--- src/rtl/stepgen_multi.sv ---
// stepgen_multi: per-channel step/dir pulse generator with ramped velocity and
// fractional position accumulators; a step fires whenever accumulator bit F toggles.
module stepgen_multi #(
  parameter int CH = 4,
  parameter int W  = 12,
  parameter int F  = 10,
  parameter int T  = 5
) (
  input  logic                 clk,
  input  logic                 reset,
  input  logic [CH-1:0]        enable,
  input  logic [CH*(F+1)-1:0]  vel_tgt,
  input  logic [F-1:0]         accel,
  input  logic                 ramp_tick,
  input  logic [T-1:0]         steptime,
  input  logic [T-1:0]         dirtime,
  output logic [CH*(W+F)-1:0]  pos,
  output logic [CH-1:0]        step,
  output logic [CH-1:0]        dir
);
  localparam int A = W + F;
  typedef enum logic [1:0] {READY, DIRSETUP, STEPHI, STEPLO} state_t;
  logic [T-1:0] w_st, w_dt;
  // timers count down to zero, so reload with max(x,1)-1
  assign w_st = (steptime == '0) ? '0 : steptime - T'(1);
  assign w_dt = (dirtime == '0) ? '0 : dirtime - T'(1);
  for (genvar n = 0; n < CH; n++) begin : g_ch
    state_t r_state, w_state;
    logic signed [F:0] w_raw, w_tgt, r_vel, w_vel;
    logic signed [F+1:0] w_diff;
    logic [F+1:0] w_mag;
    logic [A-1:0] r_acc, w_acc, w_sum;
    logic [T-1:0] r_tmr, w_tmr;
    logic r_step, w_step, r_dir, w_dir, w_run, w_req, w_done, w_chg;
    assign w_raw = vel_tgt[n*(F+1) +: F+1];
    assign w_tgt = (w_raw == {1'b1, {F{1'b0}}}) ? {1'b1, {(F-1){1'b0}}, 1'b1} : w_raw;
    assign w_diff = {w_tgt[F], w_tgt} - {r_vel[F], r_vel};
    assign w_mag = w_diff[F+1] ? -w_diff : w_diff;
    assign w_vel = (accel == '0) ? w_tgt
                 : !ramp_tick ? r_vel
                 : (w_mag <= {2'b00, accel}) ? w_tgt
                 : w_diff[F+1] ? r_vel - {1'b0, accel} : r_vel + {1'b0, accel};
    assign w_run = (r_state == READY) && enable[n];
    assign w_sum = r_acc + {{(A-F-1){w_vel[F]}}, w_vel};
    assign w_req = w_run && (w_sum[F] != r_acc[F]);
    assign w_done = (r_tmr == '0);
    // required direction is ~sign, so a change is needed when sign equals dir
    assign w_chg = (w_vel[F] == r_dir);
    always_comb begin
      w_state = r_state;
      w_tmr = w_done ? r_tmr : r_tmr - T'(1);
      w_step = r_step;
      w_dir = r_dir;
      w_acc = w_run ? w_sum : r_acc;
      case (r_state)
        READY: if (w_req) begin
          w_dir = ~w_vel[F];
          w_state = w_chg ? DIRSETUP : STEPHI;
          w_tmr = w_chg ? w_dt : w_st;
          w_step = ~w_chg;
        end
        DIRSETUP: if (w_done) begin
          w_state = STEPHI;
          w_tmr = w_st;
          w_step = 1'b1;
        end
        STEPHI: if (w_done) begin
          w_state = STEPLO;
          w_tmr = w_st;
          w_step = 1'b0;
        end
        default: if (w_done) w_state = READY;
      endcase
    end
    always_ff @(posedge clk or posedge reset) begin
      if (reset) begin
        r_state <= READY;
        r_vel <= '0;
        r_acc <= '0;
        r_tmr <= '0;
        r_step <= 1'b0;
        r_dir <= 1'b0;
      end else begin
        r_state <= w_state;
        r_vel <= w_vel;
        r_acc <= w_acc;
        r_tmr <= w_tmr;
        r_step <= w_step;
        r_dir <= w_dir;
      end
    end
    assign pos[n*A +: A] = r_acc;
    assign step[n] = r_step;
    assign dir[n] = r_dir;
  end
endmodule

--- config.mk ---
export PLATFORM = asap7
export DESIGN_NAME = stepgen_multi
export DESIGN_NICKNAME = d
export VERILOG_FILES = /design/src/rtl/stepgen_multi.sv
export SDC_FILE = /design/constraint.sdc
export NUM_CORES = 1
export LEC_CHECK = 0
export BUFFER_PORTS_ARGS = -buffer_cell BUFx2_ASAP7_75t_R
export CAP_MARGIN = 20
export CELL_PAD_IN_SITES_DETAIL_PLACEMENT = 0
export CELL_PAD_IN_SITES_GLOBAL_PLACEMENT = 1
export CORE_AREA = 1 1 20.1 39.3
export CORNER = TC
export CTS_BUF_LIST = BUFx16f_ASAP7_75t_R
export CTS_CLUSTER_SIZE = 24
export DETAILED_ROUTE_END_ITERATION = 10
export DIE_AREA = 0 0 21.1 40.3
export PLACE_DENSITY = 0.76
export SLEW_MARGIN = 30
export SYNTH_ARGS = -nofsm -noshare
export SYNTH_HDL_FRONTEND = slang
export SYNTH_SLANG_ARGS = --single-unit
--- constraint.sdc ---
# times in ps, capacitances in fF
create_clock -name clk -period 1570 [get_ports clk]
set_input_delay 314 -clock clk [delete_from_list [all_inputs] [get_ports clk]]
set_output_delay 314 -clock clk [all_outputs]
set_load 2 [all_outputs]
## Yosys cells after proc, flatten, opt, wreduce, memory -nomap -nowiden

Index checks and enable logic that the tools add are counted.

| word-level totals | value |
|---|---|
| output and inout port bits | 96 |
| register bits | 168 |
| input bits | 71 |

| cells by class | value |
|---|---|
| $add $sub $neg | 26 |
| bitwise operators | 8 |
| reduce and logical (&&, ||, !) cells | 43 |
| eq/ne operators | 32 |
| order comparisons | 4 |
| muxes and demuxes | 86 |

Operators by type and width:

| cell | number |
|---|---|
| 11-bit 2-to-1 mux | 20 |
| 5-bit 2-to-1 mux | 18 |
| 22-bit adder | 4 |
| 12-bit by 10-bit less-or-equal comparator with 1-bit output | 4 |
| 12-bit 2-to-1 mux | 4 |
| 12-bit negator | 4 |
| 11-bit by 11-bit subtractor with 12-bit output | 4 |
| 11-bit by 10-bit adder with 11-bit output | 4 |
| 11-bit == test, second input constant | 4 |
| 11-bit by 10-bit subtractor with 11-bit output | 4 |
| 2-bit 2-to-1 mux | 20 |
| 5-bit case mux with 2 select lines | 4 |
| 4-bit AND reduction | 8 |
| 5-bit logical NOT | 6 |
| 5-bit by 1-bit subtractor with 5-bit output, second input constant | 6 |
| 2-bit inequality test, second input constant | 12 |
| 2-bit case mux with 3 select lines | 4 |
| 1-bit 2-to-1 mux | 12 |
| 1-bit case mux with 3 select lines | 4 |
| 3-bit nonzero test | 4 |
| 10-bit logical NOT | 1 |
| 2-bit by 1-bit == test with 1-bit output, second input constant | 4 |
| 2-bit == test, second input constant | 4 |
| 1-bit logical AND | 8 |
| other kinds (7) | 32 |

## Depth between registers and ports, before layout

Gate-level depths: netlist of the first run.

| depth | value |
|---|---|
| depth after elaboration | 14 |
| gate-level depth with buffers | 44 |
| depth with buffers taken out | 41 |

## Worst setup path before layout of the first run

OpenSTA, ideal clock, no wires.

| timing | value |
|---|---|
| path kind | in2reg |
| start | input port vel_tgt[8] |
| end | register g_ch[0].r_acc[20] |
| setup slack | -15.0 ps |
| cell stages on the path | 41 |
| path buffers | 3 |
| arrival time | 1556.9 ps |
| library setup time | 28.0 ps |
| cell sequence | BUFx4f -> OR4x1 -> OR4x1 -> BUFx6f -> AND2x2 -> FAx1 -> MAJx2 -> AO221x1 -> AND2x2 -> MAJx2 -> OA21x2 -> MAJx2 -> MAJx2 -> INVx1 -> FAx1 -> INVx1 -> OA31x2 -> OR3x1 -> [5 not listed] -> OA21x2 -> AO21x1 -> AO32x1 -> AO22x1 -> BUFx2 -> NAND2x1 -> FAx1 -> INVx1 -> AOI221x1 -> OA221x2 -> OR4x1 -> AO32x1 -> OA21x2 -> AOI211x1 -> AND5x2 -> OA211x2 -> AO31x2 -> XNOR2x1 |

| between the ends | value |
|---|---|
| longest elaborated chain between the ends | 10 |
| elaborated cells between the ends (all ways) | 11 |
| those cells by class | add/sub: 3; order compare: 1; eq/ne: 1; mux: 6 |

Ends and longest elaborated chain:

| what | line | source |
|---|---|---|
| from (decl) | 12 | `input logic [CH*(F+1)-1:0] vel_tgt,` |
| 11-bit == test | 36 | `assign w_tgt = (w_raw == {1'b1, {F{1'b0}}}) ? {1'b1, {(F-1){1'b0}}, 1'b1} : w_raw;` |
| 11-bit 2-to-1 mux (*) | 36 |  |
| 11-bit by 11-bit subtractor with 12-bit output | 37 | `assign w_diff = {w_tgt[F], w_tgt} - {r_vel[F], r_vel};` |
| 12-bit negator | 38 | `assign w_mag = w_diff[F+1] ? -w_diff : w_diff;` |
| 12-bit 2-to-1 mux | 38 |  |
| 12-bit by 10-bit less-or-equal comparator with 1-bit output | 41 | `: (w_mag <= {2'b00, accel}) ? w_tgt` |
| 11-bit 2-to-1 mux | 41 |  |
| 11-bit 2-to-1 mux | 40 | `: !ramp_tick ? r_vel` |
| 11-bit 2-to-1 mux (*) | 39 | `assign w_vel = (accel == '0) ? w_tgt` |
| net g_ch[0].w_vel[0] | 29 | `logic signed [F:0] w_raw, w_tgt, r_vel, w_vel;` |
| 22-bit adder (*) | 44 | `assign w_sum = r_acc + {{(A-F-1){w_vel[F]}}, w_vel};` |
| to (signal assigned) | 86 | `r_acc <= w_acc;` |
| to (decl) | 32 | `logic [A-1:0] r_acc, w_acc, w_sum;` |

Mark *: on every way through the listed nets, which the timed path passes. The rest lies on a longest branch.
A chain may end at the register's enable or synchronous reset.

## Worst setup path in the final report of the first run

| timing | value |
|---|---|
| start | input port vel_tgt[1] |
| end | register g_ch[0].r_tmr[1] |

| between the ends | value |
|---|---|
| longest elaborated chain between the ends | 14 |
| elaborated cells between the ends (all ways) | 17 |
| those cells by class | add/sub: 3; order compare: 1; eq/ne: 3; mux: 9; reduce/logical: 1 |

Ends and longest elaborated chain:

| what | line | source |
|---|---|---|
| 11-bit == test | 36 |  |
| 11-bit 2-to-1 mux (*) | 36 |  |
| 11-bit by 11-bit subtractor with 12-bit output | 37 |  |
| 12-bit negator | 38 |  |
| 12-bit 2-to-1 mux | 38 |  |
| 12-bit by 10-bit less-or-equal comparator with 1-bit output | 41 |  |
| 11-bit 2-to-1 mux | 41 |  |
| 11-bit 2-to-1 mux | 40 |  |
| 11-bit 2-to-1 mux (*) | 39 |  |
| net g_ch[0].w_vel[1] | 29 |  |
| 22-bit adder (*) | 44 |  |
| 1-bit inequality test (*) | 45 | `assign w_req = w_run && (w_sum[F] != r_acc[F]);` |
| 1-bit logical AND (*) | 45 |  |
| 5-bit 2-to-1 mux (*) | 56 | `READY: if (w_req) begin` |
| 5-bit case mux with 2 select lines (*) | 55 | `case (r_state)` |
| net g_ch[0].w_tmr[1] | 33 | `logic [T-1:0] r_tmr, w_tmr;` |
| to (signal assigned) | 87 | `r_tmr <= w_tmr;` |
| to (decl) | 33 |  |

Marks and branches as above.

==> results of run 1 <==
## worst max-delay path: cells and delay by family
kind	cells	cell delay, ps
and+or+nand+nor	9	345
buffers and inverters	5	82
xor gates and xnor gates	2	97
adders and majority gates	7	206
AOI/OAI and AO/OA	15	513
## worst paths after layout
path | from | end | slack (ps) | depth (start not counted)
hold reg to reg | g_ch[0].r_acc[20]$_DFFE_PP0P_ | g_ch[0].r_acc[20]$_DFFE_PP0P_ | 71 | 1
hold / removal | g_ch[0].r_acc[20]$_DFFE_PP0P_ | g_ch[0].r_acc[20]$_DFFE_PP0P_ | 71 | 1
setup / recovery | vel_tgt[1] | g_ch[0].r_tmr[1]$_DFF_PP0_ | 51 | 38
setup reg to reg | g_ch[0].r_vel[0]$_DFF_PP0_ | g_ch[0].r_tmr[1]$_DFF_PP0_ | 292 | 35
max in group asynchronous | reset | g_ch[2].r_vel[10]$_DFF_PP0_ | 999 | 6
min in group asynchronous | reset | g_ch[2].r_acc[21]$_DFFE_PP0P_ | 247 | 2
## synthesized netlist by cell type, drive strengths merged (52+ instances only)
cell	count
DFFASRHQN	168
AND3	106
XNOR2	304
INV	269
NAND2	116
NOR2	117
OA21	125
AO21	139
AND2	170
OR4	52
BUF	168
OR2	81
MAJ	114
OR3	99
OA211	60
## per-layer routing
metal / global-route usage / share of wire / up-vias / wire length (um)
M7: 0 / 0 / - / 0
M6: 0 / 0 / 0 / 0
M5: 0.0288 / 0.031 / 0 / 269
M4: 0.0235 / 0.071 / 157 / 607
M3: 0.296 / 0.58 / 1261 / 4990
M2: 0.218 / 0.32 / 14276 / 2720
M1: - / - / 9217 / -
## cells by family (layout without fill, tap and decap cells)
group                    Yosys count  count (layout)  share of synthesized area
buffers and inverters            437             514                     0.0776
XOR/XNOR                         352             352                      0.174
adder cells (fa/ha/maj)          137             137                     0.0606
flip-flops                       168             168                      0.197
other                              1             168                   0.000135
AO/OA/AOI/OAI                    634             634                      0.245
AND/OR/NAND/NOR                  848             848                      0.246
## per-stage QoR
step	hold WS (ps)	cell area (um^2)	worst slack, ps	cells
5_1_grt	71.5	350	13.6	3103
3_3_place_gp	69.5	342	-0.145	3069
2_1_floorplan	64.2	331	0.932	2744
4_1_cts	69.4	350	60.5	3101
3_5_place_dp	69.3	342	-3.83	3069
6_report	71.1	350	50.7	3103
## flip-flops by register name (all words and copies together), names as in the netlist
| register | count |
|---|---|
| g_ch.r_state | 8 |
| g_ch.r_acc | 88 |
| g_ch.r_vel | 44 |
| g_ch.r_step | 4 |
| g_ch.r_dir | 4 |
| g_ch.r_tmr | 20 |
## cell type report
type / instances / area, um^2
fillers: 3892 / 375
multi-input cells: 1971 / 235
tie cells: 168 / 7.35
flip-flops and latches: 168 / 63.7
well taps: 282 / 8.22
clock buffers: 17 / 5.45
clock inverters: 15 / 1.72
inverters: 269 / 11.9
repair buffers: 213 / 16.9
==> metrics, run 1 <==
core box area 726 um^2; crit path max fanout 13; largest net degree at the start of global routing 76; post-route ant nets 0; die footprint 850 um^2; total negative setup slack 0 ps; Post-DP HPWL 6.87 mm; nets@finish 2902; cts bufs inserted 17; Skew-Pair Late Insertion Delay 68 ps; ant diodes 0; effective utilization at floorplan 0.447; layout cell share with drive strength beyond 1 0.433; commonest non-fill, non-tap cell in the layout XNOR2x2; CTS clock-pin slew for the worst setup and hold paths 13 ps; Max Fclk 0.658 GHz; Yosys reg bits 168; vias in the first global route 23075; outcome complete, no violations; Synth Cell Area 324 um^2; H-tree levels 4; worst slew pin tran 198 ps; Yosys top cell by area DFFASRHQNx1; final clock skew 11.7 ps; crit path capture type register; final critical-path share of the clock period 0.968; commonest cells after routing, fill and taps aside XNOR2x2 (300), INVx1 (264), AND2x2 (168), DFFASRHQNx1 (168), TIEHIx1 (168); syn_area_per_cell 0.126 um^2; Netlist cell types 53; Avg WL per Cell 2.77 um; final hold vios 0; Clock Sinks 168; via count 24911; Rel. slew slack 0.382; Final Max Slew Viols 0; Clock Tree Root BUFx16f; TritonCTS clock tree done; setup bufs post-CTS 0; top cells by area, synth DFFASRHQNx1 (20%), XNOR2x2 (15%), MAJx2 (4.6%); crit path max-delay cell type XNOR2x2; total gr overflow 0; post-layout util 0.483; Critical Path Source Type input port; post-layout min period 1519 ps; Synth top area share 0.197; ys async rst share 1.00; cell row count 141; Layout area overhead 8.13%; Pre-antenna DRT Iters 4; Hold Buf Count CTS 0; final WL 8.59 mm; via/cell ratio 8.03; Setup Viol. Count Final 0; max_cap viols 0; maximum clock insertion buffer count 2; RSZ-0062 raised after global routing no; Worst Hold Class register to register; Ports 167; post-cts resize count 0; Die Height 40.3 um; drt first-iter violations 515; Die Width 21.1 um; GPL Wtd Cong 0.602; Worst path max stage delay 51 ps; Yosys warnings 1; Syn Inst Count 2577; ys flop type DFFASRHQNx1; IO buf count 166; first-pass GRT wire length 12.8 mm; total track usage 0.119; sequential area share after synthesis 0.197; WP data required 1621 ps; crit path kind input port to register; crit path DAT 1571 ps; drt drc 0
Power of run 1 is left out: the tool's default activity adds up to more than one toggle a clock period on the data nets, which glitch-free logic cannot reach.
==> run 2: changes to the inputs <==
Settings changed: CORE_AREA 1 1 20.1 39.3 to 1 1 21.3 41.6, DIE_AREA 0 0 21.1 40.3 to 0 0 22.3 42.6, PLACE_DENSITY 0.76 to 0.69.
==> run 2 against run 1 <==
Effect of this change: critical path depth is 1 higher; non-clock buffer count shrank 3; utilization is 5.7 points lower; clock skew fell by 2.5 ps; die area up 12%; global-route usage fell by 1.6 points; flip-flop and latch count unchanged; sequential share of layout area increased by 0.052 points; highest routed layer unchanged; via count down 1.2%; setup slack better by 11 ps; register-to-register slack improved by 14 ps.
==> metrics, run 2 (synthesis results as in run 1) <==
outcome complete, no violations; Crit path depth 39 (+2.6%); post-cts resize count 0 (unchanged); via count 24617 (-1.2%); Layout area overhead 7.82%; final clock skew 9.26 ps (-2.49 ps); maximum clock insertion buffer count 2 (unchanged); TritonCTS clock tree done; Worst path max stage delay 61 ps (+10 ps); Top delay family on crit path simple AND/OR/NAND/NOR gates; crit path kind input port to register; worst setup path end g_ch[2].r_acc[16]$_DFFE_PP0P_; Post-Layout Cell Count 3117 (+0.45%); Die Width 22.3 um (+5.7%); Reg2Reg Depth 37 (+5.7%); reg2reg end g_ch[0].r_tmr[1]$_DFF_PP0_; crit path capture type register; commonest non-fill, non-tap cell in the layout XNOR2x2; r2r startpoint g_ch[0].r_vel[0]$_DFF_PP0_; Hold Buf Count CTS 0 (unchanged); ant diodes 0 (unchanged); WP data required 1613 ps (-8 ps); crit path max fanout 6 (-7); RSZ-0062 raised after global routing no; CP startpoint vel_tgt[26]; largest net degree at the start of global routing 68 (-11%); cts bufs inserted 17 (unchanged); Clock Tree Root BUFx16f; Final Max Slew Viols 0 (unchanged); worst hold stages 1 (unchanged); setup bufs post-CTS 0 (unchanged); Post-DP HPWL 6.28 mm (-8.5%); Avg WL per Cell 2.63 um (-4.9%); final WL 8.20 mm (-4.5%); final worst slack 62.1 ps (+11.4 ps); Worst R2R Setup Slack 306 ps (+14 ps); number of flip-flops in the largest register 88 (unchanged); Skew-Pair Late Insertion Delay 68 ps (about the same); nets@finish 2899 (-0.10%); final critical-path share of the clock period 0.960 (-0.00724); cell row count 150 (+6.4%); register with the most flip-flops g_ch.r_acc; final hold vios 0 (unchanged); total track usage 0.102 (-0.0164); top flop regs g_ch.r_acc: 88 flops, g_ch.r_vel: 44 flops, g_ch.r_tmr: 20 flops; drt drc 0 (unchanged); Worst Hold Class register to register; H-tree levels 4 (unchanged); post-route ant nets 0 (unchanged); Setup WS pre-CTS 5.95 ps (+9.78 ps); Clock Sinks 168 (unchanged); first-pass GRT wire length 12.2 mm (-4.5%); final hold slack 69.1 ps (-2.00 ps); Setup Viol. Count Final 0 (unchanged); commonest cells after routing, fill and taps aside XNOR2x2 (300), INVx1 (264), AND2x2 (168), DFFASRHQNx1 (168), TIEHIx1 (168); die footprint 950 um^2 (+12%); crit path DAT 1551 ps (-19 ps); max_cap viols 0 (unchanged); total negative setup slack 0 ps (unchanged); vias in the first global route 21819 (-5.4%); GPL Wtd Cong 0.585 (-2.8%); IO buf count 166 (unchanged); drt first-iter violations 462 (-10%); Pre-antenna DRT Iters 4 (unchanged); Critical Path Source Type input port; crit path max-delay cell type OR5x1; via/cell ratio 7.90 (-1.6%); worst slew pin tran 199 ps (+1.29 ps); Max Fclk 0.663 GHz (+0.75%); layout cell share with drive strength beyond 1 0.432 (-0.000805); Rel. slew slack 0.378 (-0.00404); Cells after DPL 3086 (+0.55%); CTS clock-pin slew for the worst setup and hold paths 12 ps (about the same); WP buf/inv 2 (-3); post-layout min period 1508 ps (-11.4 ps); Die Height 42.6 um (+5.7%); total gr overflow 0 (unchanged); Ports 167 (unchanged); effective utilization at floorplan 0.395 (-0.0514); core box area 820 um^2 (+13%)
[run 2: worst min-delay path by stage]
stage | slack, ps | start | endpoint
floorplan | 64 | g_ch[0].r_acc[20]$_DFFE_PP0P_ | g_ch[0].r_acc[20]$_DFFE_PP0P_
global placement | 69 | g_ch[0].r_acc[20]$_DFFE_PP0P_ | g_ch[0].r_acc[20]$_DFFE_PP0P_
detailed placement | 70 | g_ch[0].r_acc[20]$_DFFE_PP0P_ | g_ch[0].r_acc[20]$_DFFE_PP0P_
CTS | 70 | g_ch[0].r_acc[20]$_DFFE_PP0P_ | g_ch[0].r_acc[20]$_DFFE_PP0P_
global route | 73 | g_ch[0].r_acc[20]$_DFFE_PP0P_ | g_ch[0].r_acc[20]$_DFFE_PP0P_
finish | 69 | g_ch[0].r_acc[20]$_DFFE_PP0P_ | g_ch[0].r_acc[20]$_DFFE_PP0P_
[run 2: cell type report]
cell class / instances / area (um^2)
Sequential cell: 168 / 63.7
Clock inverter: 14 / 1.05
Fill cell: 4409 / 471
Multi-Input combinational cell: 1971 / 235
Timing Repair Buffer: 210 / 16.1
Clock buffer: 17 / 5.45
Tie cell: 168 / 7.35
Inverter: 269 / 11.9
Tap cell: 300 / 8.75
[run 2: metal layers]
metal  vias to the layer above  wire length [um]  part of all wire  global-route usage
M1                        9211                 -                 -                   -
M2                       14200              3300              0.40               0.240
M3                        1121              4150              0.51               0.215
M4                          85               630             0.077              0.0227
M5                           0               124             0.015              0.0172
M6                           0                 0                 0                   0
M7                           -                 0                 0                   0
[run 2: through the flow]
step / instance area (um^2) / utilization
finish: 349 / 0.426
global route: 349 / 0.426
CTS: 349 / 0.426
detailed placement: 343 / 0.418
global placement: 343 / 0.418
floorplan: 331 / -
Power of run 2 is left out for the same reason.
==> run 3: changes to the inputs <==
Settings changed: REMOVE_ABC_BUFFERS set to 1.
==> run 3 against run 2 <==
Effect of this change: routed wire length down 0.77%; register-to-register slack better by 26 ps; largest cell class unchanged; setup slack worse by 0.59 ps; worst hold slack worse by 2.4 ps; utilization rose by 0.098 points; die area unchanged; final cell count is 0.22% higher; via count is 0.46% higher; non-clock buffer count rose by 6; global-route usage down 0.073 points; fmax about the same.
==> metrics, run 3 (synthesis results as in run 1) <==
outcome complete, no violations; Layout area overhead 8.07%; final hold vios 0 (unchanged); Worst Hold Class register to register; total gr overflow 0 (unchanged); core box area 820 um^2 (unchanged); maximum clock insertion buffer count 2 (unchanged); Avg WL per Cell 2.61 um (-0.99%); Die Height 42.6 um (unchanged); M2 WL 3.24 mm (-1.8%); largest net degree at the start of global routing 64 (-5.9%); nets@finish 2905 (+0.21%); total negative setup slack 0 ps (unchanged); commonest cells after routing, fill and taps aside XNOR2x2 (300), INVx1 (266), AND2x2 (168), DFFASRHQNx1 (168), TIEHIx1 (168); effective utilization at floorplan 0.395 (unchanged); crit path DAT 1549 ps (-2 ps); WP data required 1611 ps (-3 ps); via count 24730 (+0.46%); TritonCTS clock tree done; M4 WL 580 um (-7.9%); worst slew pin tran 203 ps (+3.77 ps); ant diodes 0 (unchanged); Setup WS pre-CTS 6.77 ps (+0.819 ps); top flop regs g_ch.r_acc: 88 flops, g_ch.r_vel: 44 flops, g_ch.r_tmr: 20 flops; Post-DP HPWL 6.28 mm (-0.13%); final clock skew 13.1 ps (+3.81 ps); cell row count 150 (unchanged); fillers 4367 (-0.95%); post-cts resize count 0 (unchanged); drt drc 0 (unchanged); Critical Path Source Type input port; cts bufs inserted 17 (unchanged); register with the most flip-flops g_ch.r_acc; GPL Wtd Cong 0.593 (+1.4%); total track usage 0.101 (-0.000727); IO buf count 166 (unchanged); final worst slack 61.5 ps (-0.590 ps); drt first-iter violations 548 (+19%); Ports 167 (unchanged); crit path capture type register; Skew-Pair Late Insertion Delay 71 ps (+3 ps); Rel. slew slack 0.366 (-0.0118); CTS clock-pin slew for the worst setup and hold paths 13 ps (about the same); setup bufs post-CTS 0 (unchanged); Clock Sinks 168 (unchanged); post-route ant nets 0 (unchanged); Worst path max stage delay 67 ps (+6 ps); Max Fclk 0.663 GHz (about the same); layout cell share with drive strength beyond 1 0.433 (+0.000700); vias in the first global route 21563 (-1.2%); max_cap viols 0 (unchanged); Final Max Slew Viols 0 (unchanged); Setup Viol. Count Final 0 (unchanged); post-layout min period 1509 ps (+0.590 ps); Hold Buf Count CTS 0 (unchanged); commonest non-fill, non-tap cell in the layout XNOR2x2; Die Width 22.3 um (unchanged); crit path max-delay cell type AND4x1; Pre-antenna DRT Iters 5 (+1); number of flip-flops in the largest register 88 (unchanged); WL M3 4.17 mm (+0.51%); via/cell ratio 7.92 (+0.23%); Clock Tree Root BUFx16f; H-tree levels 4 (unchanged); crit path max fanout 17 (+11); crit path kind input port to register; final WL 8.14 mm (-0.77%); first-pass GRT wire length 12.2 mm (-0.42%); RSZ-0062 raised after global routing no; die footprint 950 um^2 (unchanged); final critical-path share of the clock period 0.961 (about the same)
## run 3: path summary, 6_finish.rpt
path,startpoint,endpoint,slack (ps),cells past startpoint
setup reg to reg,g_ch[1].r_vel[0]$_DFF_PP0_,g_ch[1].r_acc[16]$_DFFE_PP0P_,332,39
hold reg to reg,g_ch[0].r_acc[20]$_DFFE_PP0P_,g_ch[0].r_acc[20]$_DFFE_PP0P_,67,1
setup / recovery,vel_tgt[20],g_ch[1].r_step$_DFFE_PP0P_,61,34
min in group asynchronous,reset,g_ch[0].r_acc[17]$_DFFE_PP0P_,258,2
hold / removal,g_ch[0].r_acc[20]$_DFFE_PP0P_,g_ch[0].r_acc[20]$_DFFE_PP0P_,67,1
max in group asynchronous,reset,g_ch[1].r_acc[14]$_DFFE_PP0P_,1115,4
## run 3: final cells by class
cell class	instances	area, um^2	share of cell area
multi-input cells	1971	235	0.672
flip-flops and latches	168	63.7	0.182
repair buffers	216	16.8	0.0480
inverters	269	11.9	0.0339
well taps	300	8.75	0.0250
tie cells	168	7.35	0.0210
clock buffers	17	5.45	0.0156
clock inverters	15	1.11	0.00316
## run 3: worst max-delay path, delay by kind of cell
| kind | cells | cell delay (ps) |
|---|---|---|
| simple gates | 12 | 510 |
| compound gates | 11 | 382 |
| buf+inv | 4 | 101 |
| xor+xnor | 1 | 49 |
| fa+ha+maj | 6 | 168 |
## run 3: per-layer routing
| layer | global-route usage | part of all wire |
|---|---|---|
| M2 | 0.235 | 0.40 |
| M3 | 0.214 | 0.51 |
| M7 | 0 | 0 |
| M6 | 0 | 0 |
| M5 | 0.0208 | 0.018 |
| M4 | 0.0217 | 0.071 |
## run 3: stage by stage
stage / instances / hold slack (ps) / cell area (um^2) / util
global placement: 3091 / 67.9 / 343 / 0.419
detailed placement: 3091 / 67.8 / 343 / 0.419
global route: 3124 / 69.6 / 350 / 0.427
CTS: 3123 / 67.7 / 350 / 0.427
finish: 3124 / 66.8 / 350 / 0.427
floorplan: 2576 / 64.2 / 318 / -
Power of run 3 is left out for the same reason.
